`src/rtl/particle_pkg.sv`:
```
// particle_pkg: shared types and constants for the particle drawing stage.
//   SPRITE_SIZE  - sprite edge length in pixels (64x64 sprite)
//   PIPE_LAT     - fixed latency of the overlay pipeline in clocks
//   state_t      - particle lifecycle states
//   vga_timing_t - bundle of VGA timing signals carried down the pipeline
package particle_pkg;

  localparam int SPRITE_SIZE = 64;
  localparam int PIPE_LAT    = 3;

  typedef enum logic {
    IDLE = 1'b0,
    FLY  = 1'b1
  } state_t;

  typedef struct packed {
    logic [10:0] vcount;
    logic [10:0] hcount;
    logic        vsync;
    logic        hsync;
    logic        vblnk;
    logic        hblnk;
  } vga_timing_t;

  // Offset of a beam coordinate from a sprite origin, widened so that a beam
  // left of / above the origin shows up as bit 12 set instead of wrapping.
  function automatic logic [12:0] sprite_offset(input logic [10:0] beam,
                                                input logic [11:0] origin);
    return {2'b00, beam} - {1'b0, origin};
  endfunction

  // Signed 8-bit increment that sticks at +127.
  function automatic logic [7:0] sat_inc_s8(input logic [7:0] v);
    return (v == 8'h7F) ? v : v + 8'd1;
  endfunction

endpackage

```
`src/rtl/particle_motion.sv`:
```
// particle_motion: particle lifecycle FSM, per-frame position/velocity update,
// lifetime counter and frame-tick (vblank rising edge) detection.
// Optional feature macro: PARTICLE_GRAVITY_EN (vy += 1 per frame, saturating).
//   clk60MHz  in   pixel clock
//   rst       in   synchronous active-high reset
//   launch    in   single-cycle spawn request
//   launch_x  in   spawn x (sprite top-left)
//   launch_y  in   spawn y (sprite top-left)
//   vblnk_in  in   vertical blank, rising edge is the frame tick
//   x, y      out  current sprite top-left corner
//   alive     out  high while the particle is flying
//
// state | meaning
// IDLE  | no particle; waiting for launch
// FLY   | particle alive; moves once per frame tick until lifetime/edge kill
module particle_motion
  import particle_pkg::*;
#(
  parameter int              H_ACTIVE = 800,
  parameter int              V_ACTIVE = 600,
  parameter int              LIFETIME = 60,
  parameter logic signed [7:0] VX_INIT = 8'sd3,
  parameter logic signed [7:0] VY_INIT = -8'sd4
) (
  input  logic        clk60MHz,
  input  logic        rst,
  input  logic        launch,
  input  logic [11:0] launch_x,
  input  logic [11:0] launch_y,
  input  logic        vblnk_in,
  output logic [11:0] x,
  output logic [11:0] y,
  output logic        alive
);

  localparam logic signed [12:0] H_LIM = 13'(H_ACTIVE);
  localparam logic signed [12:0] V_LIM = 13'(V_ACTIVE);

  state_t      state_q, state_d;
  logic        vblnk_q, vblnk_d;
  logic [11:0] x_q, x_d;
  logic [11:0] y_q, y_d;
  logic [7:0]  vx_q, vx_d;
  logic [7:0]  vy_q, vy_d;
  logic [7:0]  frames_q, frames_d;

  logic              tick;
  logic [7:0]        frames_dec;
  logic signed [12:0] nx;
  logic signed [12:0] ny;
  logic              kill;

  always_comb begin
    state_d  = state_q;
    vblnk_d  = vblnk_in;
    x_d      = x_q;
    y_d      = y_q;
    vx_d     = vx_q;
    vy_d     = vy_q;
    frames_d = frames_q;

    tick       = vblnk_in & ~vblnk_q;
    frames_dec = frames_q - 8'd1;
    nx         = $signed({1'b0, x_q}) + $signed({{5{vx_q[7]}}, vx_q});
    ny         = $signed({1'b0, y_q}) + $signed({{5{vy_q[7]}}, vy_q});
    kill       = (frames_dec == 8'd0) || nx[12] || ny[12] ||
                 (nx >= H_LIM) || (ny >= V_LIM);

    case (state_q)
      IDLE: begin
        // A tick coinciding with launch is ignored: the particle starts moving
        // on the first tick seen while in FLY.
        if (launch) begin
          x_d      = launch_x;
          y_d      = launch_y;
          vx_d     = VX_INIT;
          vy_d     = VY_INIT;
          frames_d = 8'(LIFETIME);
          state_d  = FLY;
        end
      end
      FLY: begin
        if (tick) begin
          frames_d = frames_dec;
          if (kill) begin
            state_d = IDLE;
          end else begin
            x_d = nx[11:0];
            y_d = ny[11:0];
`ifdef PARTICLE_GRAVITY_EN
            vy_d = sat_inc_s8(vy_q);
`endif
          end
        end
      end
      default: state_d = IDLE;
    endcase
  end

  always_ff @(posedge clk60MHz) begin
    if (rst) begin
      state_q  <= IDLE;
      vblnk_q  <= 1'b0;
      x_q      <= '0;
      y_q      <= '0;
      vx_q     <= '0;
      vy_q     <= '0;
      frames_q <= '0;
    end else begin
      state_q  <= state_d;
      vblnk_q  <= vblnk_d;
      x_q      <= x_d;
      y_q      <= y_d;
      vx_q     <= vx_d;
      vy_q     <= vy_d;
      frames_q <= frames_d;
    end
  end

  assign x     = x_q;
  assign y     = y_q;
  assign alive = (state_q == FLY);

endmodule

```
`src/rtl/particle_draw.sv`:
```
// particle_draw: VGA drawing stage that overlays one moving 64x64 particle
// sprite (pixels fetched from particle_rom) onto the incoming pixel stream.
// Fixed 3-cycle latency on all timing and colour signals.
// Optional feature macro: PARTICLE_GRAVITY_EN (handled in particle_motion).
//   clk60MHz, rst          pixel clock, synchronous active-high reset
//   launch, launch_x/_y    spawn request and sprite top-left position
//   *count_in, *sync_in, *blnk_in, rgb_in   upstream pixel stream
//   rom_addr / rom_rgb     particle_rom address out, pixel back 1 cycle later
//   *count_out, *sync_out, *blnk_out, rgb_out  downstream pixel stream
//   busy                   high while a particle is alive
module particle_draw
  import particle_pkg::*;
#(
  parameter int                H_ACTIVE        = 800,
  parameter int                V_ACTIVE        = 600,
  parameter int                LIFETIME        = 60,
  parameter logic signed [7:0] VX_INIT         = 8'sd3,
  parameter logic signed [7:0] VY_INIT         = -8'sd4,
  parameter logic [11:0]       TRANSPARENT_RGB = 12'h000
) (
  input  logic        clk60MHz,
  input  logic        rst,
  input  logic        launch,
  input  logic [11:0] launch_x,
  input  logic [11:0] launch_y,
  input  logic [10:0] vcount_in,
  input  logic [10:0] hcount_in,
  input  logic        vsync_in,
  input  logic        hsync_in,
  input  logic        vblnk_in,
  input  logic        hblnk_in,
  input  logic [11:0] rgb_in,
  output logic [11:0] rom_addr,
  input  logic [11:0] rom_rgb,
  output logic [10:0] vcount_out,
  output logic [10:0] hcount_out,
  output logic        vsync_out,
  output logic        hsync_out,
  output logic        vblnk_out,
  output logic        hblnk_out,
  output logic [11:0] rgb_out,
  output logic        busy
);

  logic [11:0] x;
  logic [11:0] y;
  logic        alive;

  particle_motion #(
    .H_ACTIVE (H_ACTIVE),
    .V_ACTIVE (V_ACTIVE),
    .LIFETIME (LIFETIME),
    .VX_INIT  (VX_INIT),
    .VY_INIT  (VY_INIT)
  ) u_motion (
    .clk60MHz (clk60MHz),
    .rst      (rst),
    .launch   (launch),
    .launch_x (launch_x),
    .launch_y (launch_y),
    .vblnk_in (vblnk_in),
    .x        (x),
    .y        (y),
    .alive    (alive)
  );

  vga_timing_t tin;
  vga_timing_t s1_q, s1_d;
  vga_timing_t s2_q, s2_d;
  vga_timing_t s3_q, s3_d;
  logic [11:0] rgb1_q, rgb1_d;
  logic [11:0] rgb2_q, rgb2_d;
  logic [11:0] rgb3_q, rgb3_d;
  logic        hit1_q, hit1_d;
  logic        hit2_q, hit2_d;
  logic [11:0] rom_addr_q, rom_addr_d;

  logic [12:0] dx;
  logic [12:0] dy;
  logic        blank2;

  always_comb begin
    tin.vcount = vcount_in;
    tin.hcount = hcount_in;
    tin.vsync  = vsync_in;
    tin.hsync  = hsync_in;
    tin.vblnk  = vblnk_in;
    tin.hblnk  = hblnk_in;

    // Stage 1: hit test and ROM address. Bits [12:6] clear means the offset
    // is in 0..63 and the beam is not left of / above the origin.
    dx     = sprite_offset(hcount_in, x);
    dy     = sprite_offset(vcount_in, y);
    hit1_d = alive && (dx[12:6] == 7'd0) && (dy[12:6] == 7'd0);
    rom_addr_d = hit1_d ? {dy[5:0], dx[5:0]} : 12'h000;
    s1_d   = tin;
    rgb1_d = rgb_in;

    // Stage 2: wait for the ROM pixel.
    s2_d   = s1_q;
    rgb2_d = rgb1_q;
    hit2_d = hit1_q;

    // Stage 3: overlay, never during blanking.
    blank2 = s2_q.hblnk | s2_q.vblnk;
    s3_d   = s2_q;
    rgb3_d = (hit2_q && !blank2 && (rom_rgb != TRANSPARENT_RGB)) ? rom_rgb : rgb2_q;
  end

  always_ff @(posedge clk60MHz) begin
    if (rst) begin
      s1_q       <= '0;
      s2_q       <= '0;
      s3_q       <= '0;
      rgb1_q     <= '0;
      rgb2_q     <= '0;
      rgb3_q     <= '0;
      hit1_q     <= 1'b0;
      hit2_q     <= 1'b0;
      rom_addr_q <= '0;
    end else begin
      s1_q       <= s1_d;
      s2_q       <= s2_d;
      s3_q       <= s3_d;
      rgb1_q     <= rgb1_d;
      rgb2_q     <= rgb2_d;
      rgb3_q     <= rgb3_d;
      hit1_q     <= hit1_d;
      hit2_q     <= hit2_d;
      rom_addr_q <= rom_addr_d;
    end
  end

  assign rom_addr   = rom_addr_q;
  assign vcount_out = s3_q.vcount;
  assign hcount_out = s3_q.hcount;
  assign vsync_out  = s3_q.vsync;
  assign hsync_out  = s3_q.hsync;
  assign vblnk_out  = s3_q.vblnk;
  assign hblnk_out  = s3_q.hblnk;
  assign rgb_out    = rgb3_q;
  assign busy       = alive;

endmodule

```
`config.mk`:
```
export PLATFORM = ihp-sg13g2
export DESIGN_NAME = particle_draw
export DESIGN_NICKNAME = d
export VERILOG_FILES = /design/src/rtl/particle_pkg.sv /design/src/rtl/particle_motion.sv /design/src/rtl/particle_draw.sv
export SDC_FILE = /design/constraint.sdc
export NUM_CORES = 1
export LEC_CHECK = 0
export BUFFER_PORTS_ARGS = -buffer_cell sg13g2_buf_4
export CAP_MARGIN = 5
export CORE_ASPECT_RATIO = 1.75
export CORE_MARGIN = 24
export CORE_UTILIZATION = 56
export DETAILED_ROUTE_END_ITERATION = 8
export PLACE_DENSITY = 0.85
export SETUP_SLACK_MARGIN = 0.05
export SYNTH_ARGS = -nofsm -noshare
export SYNTH_HDL_FRONTEND = slang
export SYNTH_HIERARCHICAL = 1
export SYNTH_SLANG_ARGS = --single-unit
```
`constraint.sdc`:
```
create_clock -name clk60MHz -period 1.9 [get_ports clk60MHz]
set_input_delay 0.19 -clock clk60MHz [delete_from_list [all_inputs] [get_ports clk60MHz]]
set_output_delay 0.19 -clock clk60MHz [all_outputs]
set_load 0.1 [all_outputs]
```
; Word level (Yosys, flattened, before mapping)
; Index checks and enable logic that the tools add are counted.
[word_totals]
regBits = 163
input_bits = 77
output_inout_bits = 51
[classes]
addsub = 5
magnitude_cmp = 2
eq_ne = 3
mux = 16
bitwise = 5
n_reduce_logical = 17
[ops]
columns = operator, count
row1 = $mux W12, 7
row2 = $pmux W12 S2, 2
row3 = $ge A13 B11 Y1 const B, 2
row4 = $sub A11 B12 Y13, 2
row5 = $mux W8, 2
row6 = $pmux W8 S2, 1
row7 = $logic_not A7 Y1, 2
row8 = $add A12 B2 Y13, 1
row9 = $add A13 B3 Y13, 1
row10 = $reduce_bool A12 Y1, 1
row11 = $logic_not A8 Y1, 1
row12 = $sub A8 B1 Y8 const B, 1
row13 = $ne A2 B2 Y1 const B, 3
row14 = $logic_and A1 B1 Y1, 4
row15 = $logic_or A1 B1 Y1, 4
row16 = $reduce_and A2 Y1, 2
row17 = $mux W1, 3
row18 = $not A1 Y1, 3
row19 = $reduce_and A3 Y1, 1
row20 = $pmux W1 S2, 1
row21 = $reduce_or A2 Y1, 1
row22 = $and A1 B1 Y1, 1
row23 = $logic_not A1 Y1, 1
row24 = $or A1 B1 Y1, 1

; Logic depth before layout (Yosys ltp)
; Gate-level depths: netlist of the first run.
[logic_depth]
word_depth = 9
mapped_depth = 10

; Modules after synthesis
; The synthesis of the first run kept the hierarchy.
[by_module_without_submodules]
columns = mod, n_inst, cells_each, area_each_um2, seq_area_each_um2
row1 = particle_draw, 1, 476, 9659.7, 6270.6
row2 = particle_motion, 1, 271, 3904.6, 1714.6

; Least setup slack after synthesis of the first run
; No wires, ideal clock.
[synth_path]
path_type = flip-flop to flip-flop
startpoint = reg u_motion.state_q (netlist: u_motion/alive)
endpoint = reg rom_addr_q[10] (netlist: rom_addr[10])
setup_time_ns = 0.128
arrival_ns = 1.539
path_slack_ns = 0.233
path_stages_with_launch = 10
n_path_buf = 1
synth_period_minus_slack_ns = 1.667
cell_sequence = dfrbpq_1 inv_1 nor4_1 o21ai_1 nor4_1 o21ai_1 nor4_2 nand4_1 buf_4 nor3_2
[synth_between]
elab_chain_cells = 4
[synth_rtl]
columns = item, line
row1 = from (decl), particle_motion.sv:39  ; state_t state_q, state_d;
row2 = from (signal assigned), particle_motion.sv:110  ; state_q <= state_d;
row3 = $logic_and A1 B1 Y1 (2 in series), particle_draw.sv:94  ; hit1_d = alive && (dx[12:6] == 7'd0) && (dy[12:6] == 7'd0);
row4 = $not A1 Y1 (no line), n/a
row5 = $reduce_or A2 Y1 (no line), n/a
row6 = to (signal assigned), particle_draw.sv:130  ; rom_addr_q <= rom_addr_d;
row7 = to (decl), particle_draw.sv:76  ; logic [11:0] rom_addr_q, rom_addr_d;
; Every way passes these cells.
; A chain may end at the register's enable or synchronous reset.

; Final worst setup path of the first run
[layout_path]
startpoint = in hcount_in[0]
endpoint = reg rom_addr_q[8] (netlist: rom_addr[8])
[layout_between]
elab_chain_cells = 6
[layout_rtl]
columns = item, line
row1 = from (decl), particle_draw.sv:27  ; input logic [10:0] hcount_in,
row2 = $sub A11 B12 Y13, particle_pkg.sv:29  ; return {2'b00, beam} - {1'b0, origin};
row3 = $logic_not A7 Y1, particle_draw.sv:94
row4 = $logic_and A1 B1 Y1 (2 in series), particle_draw.sv:94
row5 = $not A1 Y1 (no line), n/a
row6 = $reduce_or A2 Y1 (no line), n/a
; Every way passes these cells.

==> flow_summary.ini, run 1 <==
[global_routing]
grt_max_degree = 17
grt_pass1_vias = 6124
track_usage_pct = 9.38
grt_pass1_wl_um = 44400
grt_overflow = 0
antenna_found_initial = 0

[worst_setup_path]
critPathKind = input pin to register
critPathArrivalTime_ps = 1980
cp-end-kind = register
cp_max_fo = 8
worstSetupStartpointType = input pin
required_ps = 2130

[sta]
tightestPinTransition_ps = 426
drv_fanout = 1
skew_ps = 8.01
hold_viol = 0
relSlewSlack_pct = 83.0
fin_tns_setup_ps = 0
min_period_ps = 1740
finalMaxSlewViolations = 0
setup_violations = 0
max_freq_mhz = 574
fin_crit_sh_pct = 91.8
rsz0062_at_grt = yes
fin_ws_ps = 156

[yosys]
synth_compound_area_share_pct = 9.03
synth_comb_area_leader = simple AND/OR/NAND/NOR gates
netlist_top_cells_area = dfrbpq_1, nor2b_1, o21ai_1
synth.cell_area_um2 = 13600
syn_inst = 747
ys_types = 34
synth_area_leader_cell = dfrbpq_1
synth-xor-area-share_pct = 2.89
yosysSeqAreaShare_pct = 58.9
ys_seq_elements = 163
netlist.area_leader.share_pct = 58.9
yosys.area_share.simple_pct = 23.4
synthMuxAreaShare_pct = 2.14
ys_warn_count = 4
syn_area_per_cell_um2 = 18.2

[final_layout]
diodes = 0
stdcell_area_um2 = 18900
fillers = 918
final_nets = 1232
multi_input_area_um2 = 5090
drive_gt1_share_pct = 17.5
seqCellArea_um2 = 7990
final_util_pct = 80.2
area_growth_pct = 39.3

[detailed_routing]
num_vias = 6227
wl_per_cell_um = 25.3
drc = 0
viasPerCell = 5.39
first_pass_iters = 5
drt_iter0_markers = 519
routed_wl_um = 29200
postRouteAntennaNets = 0

[placement]
portBuffers = 127
dp_slack_ps = 17.9
dp_hpwl_um = 19400
placed_cell_area_um2 = 16700
gp_congestion = 0.538

[pwr]
irDropWorstVdd_mv = 7.32
seqPwrFrac_pct = 51.9
sw_frac_of_total_pct = 18.1
combPwrFrac_pct = 9.2
finalPower_mw = 9.41
p_leak_nw = 444
p_int_mw = 7.71
power_density_nw_per_um2 = 498
pwr-share-clk_pct = 38.8
total_switching_power_mw = 1.71

[cts]
clk_pin_slew_ps = 30
cts_tree = done
cts_buffer_depth = 3
cts_max_level = 5
cts_buffers = 49
clock_latency_ps = 370
root_buffer = buf_8
cts.sinks = 163

[run_status]
failed_checks = max-fanout violations
status = complete, but fails checks

[floorplan]
taps = 0
fp.dieW_um = 166
die-area_um2 = 42100
io_pins = 128
rows = 53
core_area_um2 = 23600
start_util_pct = 57.6
die_y_um = 254

[flow_run]
cap_viol_max_count = 0

[hold_path]
hold_class = input pin to register
placed cells by master, fill, tap and decap left out, types with 5 or more instances in the layout:
master and count:
buf_4 129, nand2b_1 19, buf_2 6, buf_8 33, or4_1 5, xor2_1 6
nand2_1 56, and2_1 9, buf_16 16, nor2b_1 131, dfrbpq_1 162, a22oi_1 5
o21ai_1 49, mux2_1 16, nand3_1 9, dlygate4sd3_1 34, a221oi_1 6, nor3_1 20
or2_1 7, buf_1 59, nor4_1 11, nor2_1 40, a21o_1 17, nor3_2 9
nand4_1 13, xnor2_1 21, a21oi_1 45, inv_1 41, nand3b_1 5, tiehi 163
timing repair:
item                       in CTS  in global routing
gates resized for setup         0                  7
hold endpoints to repair       33                  2
setup endpoints to repair       6                 17
hold buffers                   32                  2
pin swaps                       1                  3
setup buffers                   2                  9
worst paths after layout:
| kind | from | endpoint | slack (ps) | cells after the start |
|---|---|---|---|---|
| setup / recovery | hcount_in[0] | rom_addr[8] | 160 | 12 |
| hold / removal | vcount_in[4] | s1_q[19] | 20 | 3 |
| setup reg to reg | u_motion/y[4] | u_motion/y[5] | 180 | 10 |
| hold reg to reg | s2_q[13] | hcount_out[9] | 250 | 1 |
power groups by stage:
stage | Sequential [mW] | Combinational, mW | Clock (mW)
after CTS | 4.89 | 0.829 | 3.66
final | 4.89 | 0.867 | 3.66
after floorplan | 4.98 | 0.457 | 0
after global placement | 4.92 | 0.761 | 0
after detailed placement | 4.92 | 0.775 | 0
after global routing | 4.90 | 0.945 | 3.85
layout make-up:
class	instances	share of cell area (%)
timing repair buffer	228	15.4
clock inverter	3	0.0864
inverter	38	1.09
clock buffer	49	7.96
multi-input combinational	512	26.9
tie	163	6.26
sequential	163	42.3
metrics by stage:
step	hold WS [ps]	std cells
5_1_grt	0.169	1156
3_3_place_gp	247	1059
3_5_place_dp	248	1059
6_report	23.5	1156
4_1_cts	0.680	1145
2_1_floorplan	246	908
worst max-delay path, cell delays in order:
cell	delay (ps)
dlygate4sd3_1	380
buf_4	90
nand2b_2	150
a221oi_1	160
o21ai_1	100
a21oi_1	110
mux2_1	190
nor4_2	120
nand4_1	120
buf_2	130
buf_4	120
nor3_2	110
sequential cells by signal (all words and copies together), names as in the netlist:
register and cells:
hblnk_out 1, hsync_out 1, hit2_q 1, u_motion/vblnk_q 1
rgb1_q 12, u_motion/y 12, vsync_out 1, u_motion/frames_q 8
u_motion/vy_q 1, rgb_out 12, u_motion/alive 1, hcount_out 11
s2_q 26, vcount_out 11, s1_q 26, vblnk_out 1
rgb2_q 12, rom_addr 12, u_motion/x 12, hit1_q 1
synthesized netlist by cell type:
master and instances:
a21o_1 17, a21oi_1 45, a21oi_2 1, a221oi_1 6
a22oi_1 5, and2_1 9, and3_1 2, buf_1 26
buf_2 2, buf_4 2, buf_8 2, dfrbpq_1 163
inv_1 38, mux2_1 16, nand2_1 56, nand2b_1 20
nand3_1 9, nand3b_1 5, nand4_1 13, nor2_1 40
nor2_2 1, nor2b_1 133, nor2b_2 1, nor3_1 20
nor3_2 9, nor4_1 11, nor4_2 2, o21ai_1 49
or2_1 7, or3_1 3, or4_1 5, tiehi 2
xnor2_1 21, xor2_1 6
metal layers:
metal / wire length (um) / vias to the layer above / track usage (%)
Metal2: 17500 / 2784 / 26.9
Metal5: 0 / - / 0
Metal3: 10700 / 167 / 12.0
Metal1: - / 3276 / -
Metal4: 1020 / 0 / 0.431
cells by family (layout without fill, tap and decap cells):
| kind of cell | Yosys count | after routing |
|---|---|---|
| simple gates | 346 | 346 |
| flops | 163 | 163 |
| compound gates | 123 | 123 |
| buf+inv | 70 | 318 |
| xor+xnor | 27 | 27 |
| mux | 16 | 16 |
| other cells | 2 | 163 |
Note: power is estimated with default switching activity, not from simulation.
==> run 2, diff against run 1 <==
--- a/config.mk
+++ b/config.mk
@@ -5,13 +5,13 @@
 export SDC_FILE = /design/constraint.sdc
 export NUM_CORES = 1
 export LEC_CHECK = 0
+export ABC_CLOCK_PERIOD_IN_PS = 1900
 export BUFFER_PORTS_ARGS = -buffer_cell sg13g2_buf_4
 export CAP_MARGIN = 5
-export CORE_ASPECT_RATIO = 1.75
 export CORE_MARGIN = 24
-export CORE_UTILIZATION = 56
+export CORE_UTILIZATION = 50
 export DETAILED_ROUTE_END_ITERATION = 8
-export PLACE_DENSITY = 0.85
+export PLACE_DENSITY = 0.78
 export SETUP_SLACK_MARGIN = 0.05
 export SYNTH_ARGS = -nofsm -noshare
 export SYNTH_HDL_FRONTEND = slang
==> run 2 against run 1 <==
Against the previous run: the run still ends with max-fanout violations unresolved; wire length decreased by 7.9%; sequential share of layout area about the same; cell count increased by 0.26%; combinational power decreased by 2%; cell area about the same; fmax decreased by 0.41%; power decreased by 0.78%; utilization decreased by 7.9 points; count of clock-buffer cells in the layout unchanged; sequential power about the same; critical path type is now register to register; largest power group unchanged.
==> flow_summary.ini, run 2 (synthesis gave the netlist of run 1 again) <==
[run_status]
status = complete, but fails checks
failed_checks = max-fanout violations

[pwr]
pwr-share-clk_pct = 38.6
p_int_mw = 7.70
total_switching_power_mw = 1.64
sw_frac_of_total_pct = 17.5
p_leak_nw = 598
irDropWorstVdd_mv = 9.04
finalPower_mw = 9.34
power_density_nw_per_um2 = 494
seqPwrFrac_pct = 52.3
combPwrFrac_pct = 9.1

[detailed_routing]
postRouteAntennaNets = 0
routed_wl_um = 26900
viasPerCell = 5.13
num_vias = 5945
drt_iter0_markers = 290
wl_per_cell_um = 23.2
first_pass_iters = 4
drc = 0

[worst_setup_path]
critPathLaunch = u_motion/y[0]
cp_slowest_cell = dfrbpq_1
cp_cell_sequence = nor2b_2 > o21ai_1 > a221oi_1 > buf_2 > buf_1 > a21o_1 > a22oi_1 > or4_1 > o21ai_1 > buf_1 > buf_8 > nor3_1
required_ps = 2140
cp_max_fo = 8
critPathMaxStageDelay_ps = 220
crit_family = compound AO/OA/AOI/OAI gates
worstSetupStartpointType = register
critPathKind = register to register
cp-end-kind = register
r2r-start = u_motion/y[0]
critPathArrivalTime_ps = 2000
cp.buffers_inverters = 4

[global_routing]
grt_max_degree = 17
grt_overflow = 0
grt_pass1_vias = 5976
top_usage_layer = Metal2
track_usage_pct = 7.61
antenna_found_initial = 0
grtUsagemetal3_pct = 11.2
grtUsagemetal4_pct = 0.165
metal2_usage_pct = 20.1
grt_pass1_wl_um = 39700

[hold_path]
hold_class = input pin to register
hp-start = vcount_in[3]

[final_layout]
final_cell_mix = dfrbpq_1, tiehi, nor2b_1
drive_gt1_share_pct = 16.8
diodes = 0
final_nets = 1235
area_growth_pct = 39.4
top_regs = s1_q x26, s2_q x26

[floorplan]
rows = 42
io_pins = 128
fp.dieW_um = 213
start_util_pct = 51.9
die-area_um2 = 45200
taps = 0
core_area_um2 = 26100
die_y_um = 213

[sta]
fin_tns_setup_ps = 0
skew_ps = 10.1
rsz0062_at_grt = no
hold_viol = 0
max_freq_mhz = 571
tightestPinTransition_ps = 440
min_period_ps = 1750
drv_fanout = 1
holdWs_ps = 25.4
fin_crit_sh_pct = 92.2
setup_violations = 0
relSlewSlack_pct = 82.4
finalMaxSlewViolations = 0

[flow_run]
cap_viol_max_count = 0

[cts]
cts_tree = done
root_buffer = buf_8
cts_buffer_depth = 3
clk_pin_slew_ps = 30
cts_max_level = 5
cts.sinks = 163
clock_latency_ps = 370
cts_buffers = 49

[placement]
portBuffers = 127
dp_hpwl_um = 19500
gp_congestion = 0.517
-- run 2: power by group through the flow --
stage | combinational, mW | clock, mW | sequential, mW
after global routing | 0.930 | 3.80 | 4.89
after floorplan | 0.457 | 0 | 4.98
after CTS | 0.827 | 3.63 | 4.88
after global placement | 0.767 | 0 | 4.91
final | 0.849 | 3.61 | 4.88
after detailed placement | 0.776 | 0 | 4.92
-- run 2: final cells by class --
type,instances,area (um^2)
fill,1153,7230
inverter,38,207
tie,163,1180
multi-input combinational,512,5080
sequential,163,7990
timing repair buffer,231,2930
clock inverter,3,16.3
clock buffer,49,1500
-- run 2: metrics by stage --
step	utilization (%)	std cells	area (um^2)	setup WS, ps
floorplan	-	908	14700	233
global placement	64.1	1065	16800	219
detailed placement	64.1	1065	16800	132
CTS	72.0	1150	18800	101
global route	72.3	1159	18900	21.2
finish	72.3	1159	18900	149
-- run 2: timing repair --
item                                    CTS  global route
setup buffers                             0             8
hold buffers                             33             1
gates resized for setup                   0             3
endpoints found under the setup margin    0            13
hold endpoints to repair                 34             1
-- run 2: tightest hold or removal path, stage by stage --
cell and delay, ps:
buf_4 70, inv_1 50, nor2_1 50
-- run 2: final timing paths --
check / end / slack (ps) / depth (start not counted)
max: rom_addr[0] / 150 / 12
min: s1_q[18] / 30 / 3
max reg2reg: rom_addr[0] / 150 / 12
min reg2reg: s2_q[7] / 250 / 1
-- run 2: per-layer routing --
metal / vias up / routed length (um)
Metal1: 3291 / -
Metal2: 2546 / 15700
Metal4: 2 / 654
Metal5: - / 2
Metal3: 106 / 10600
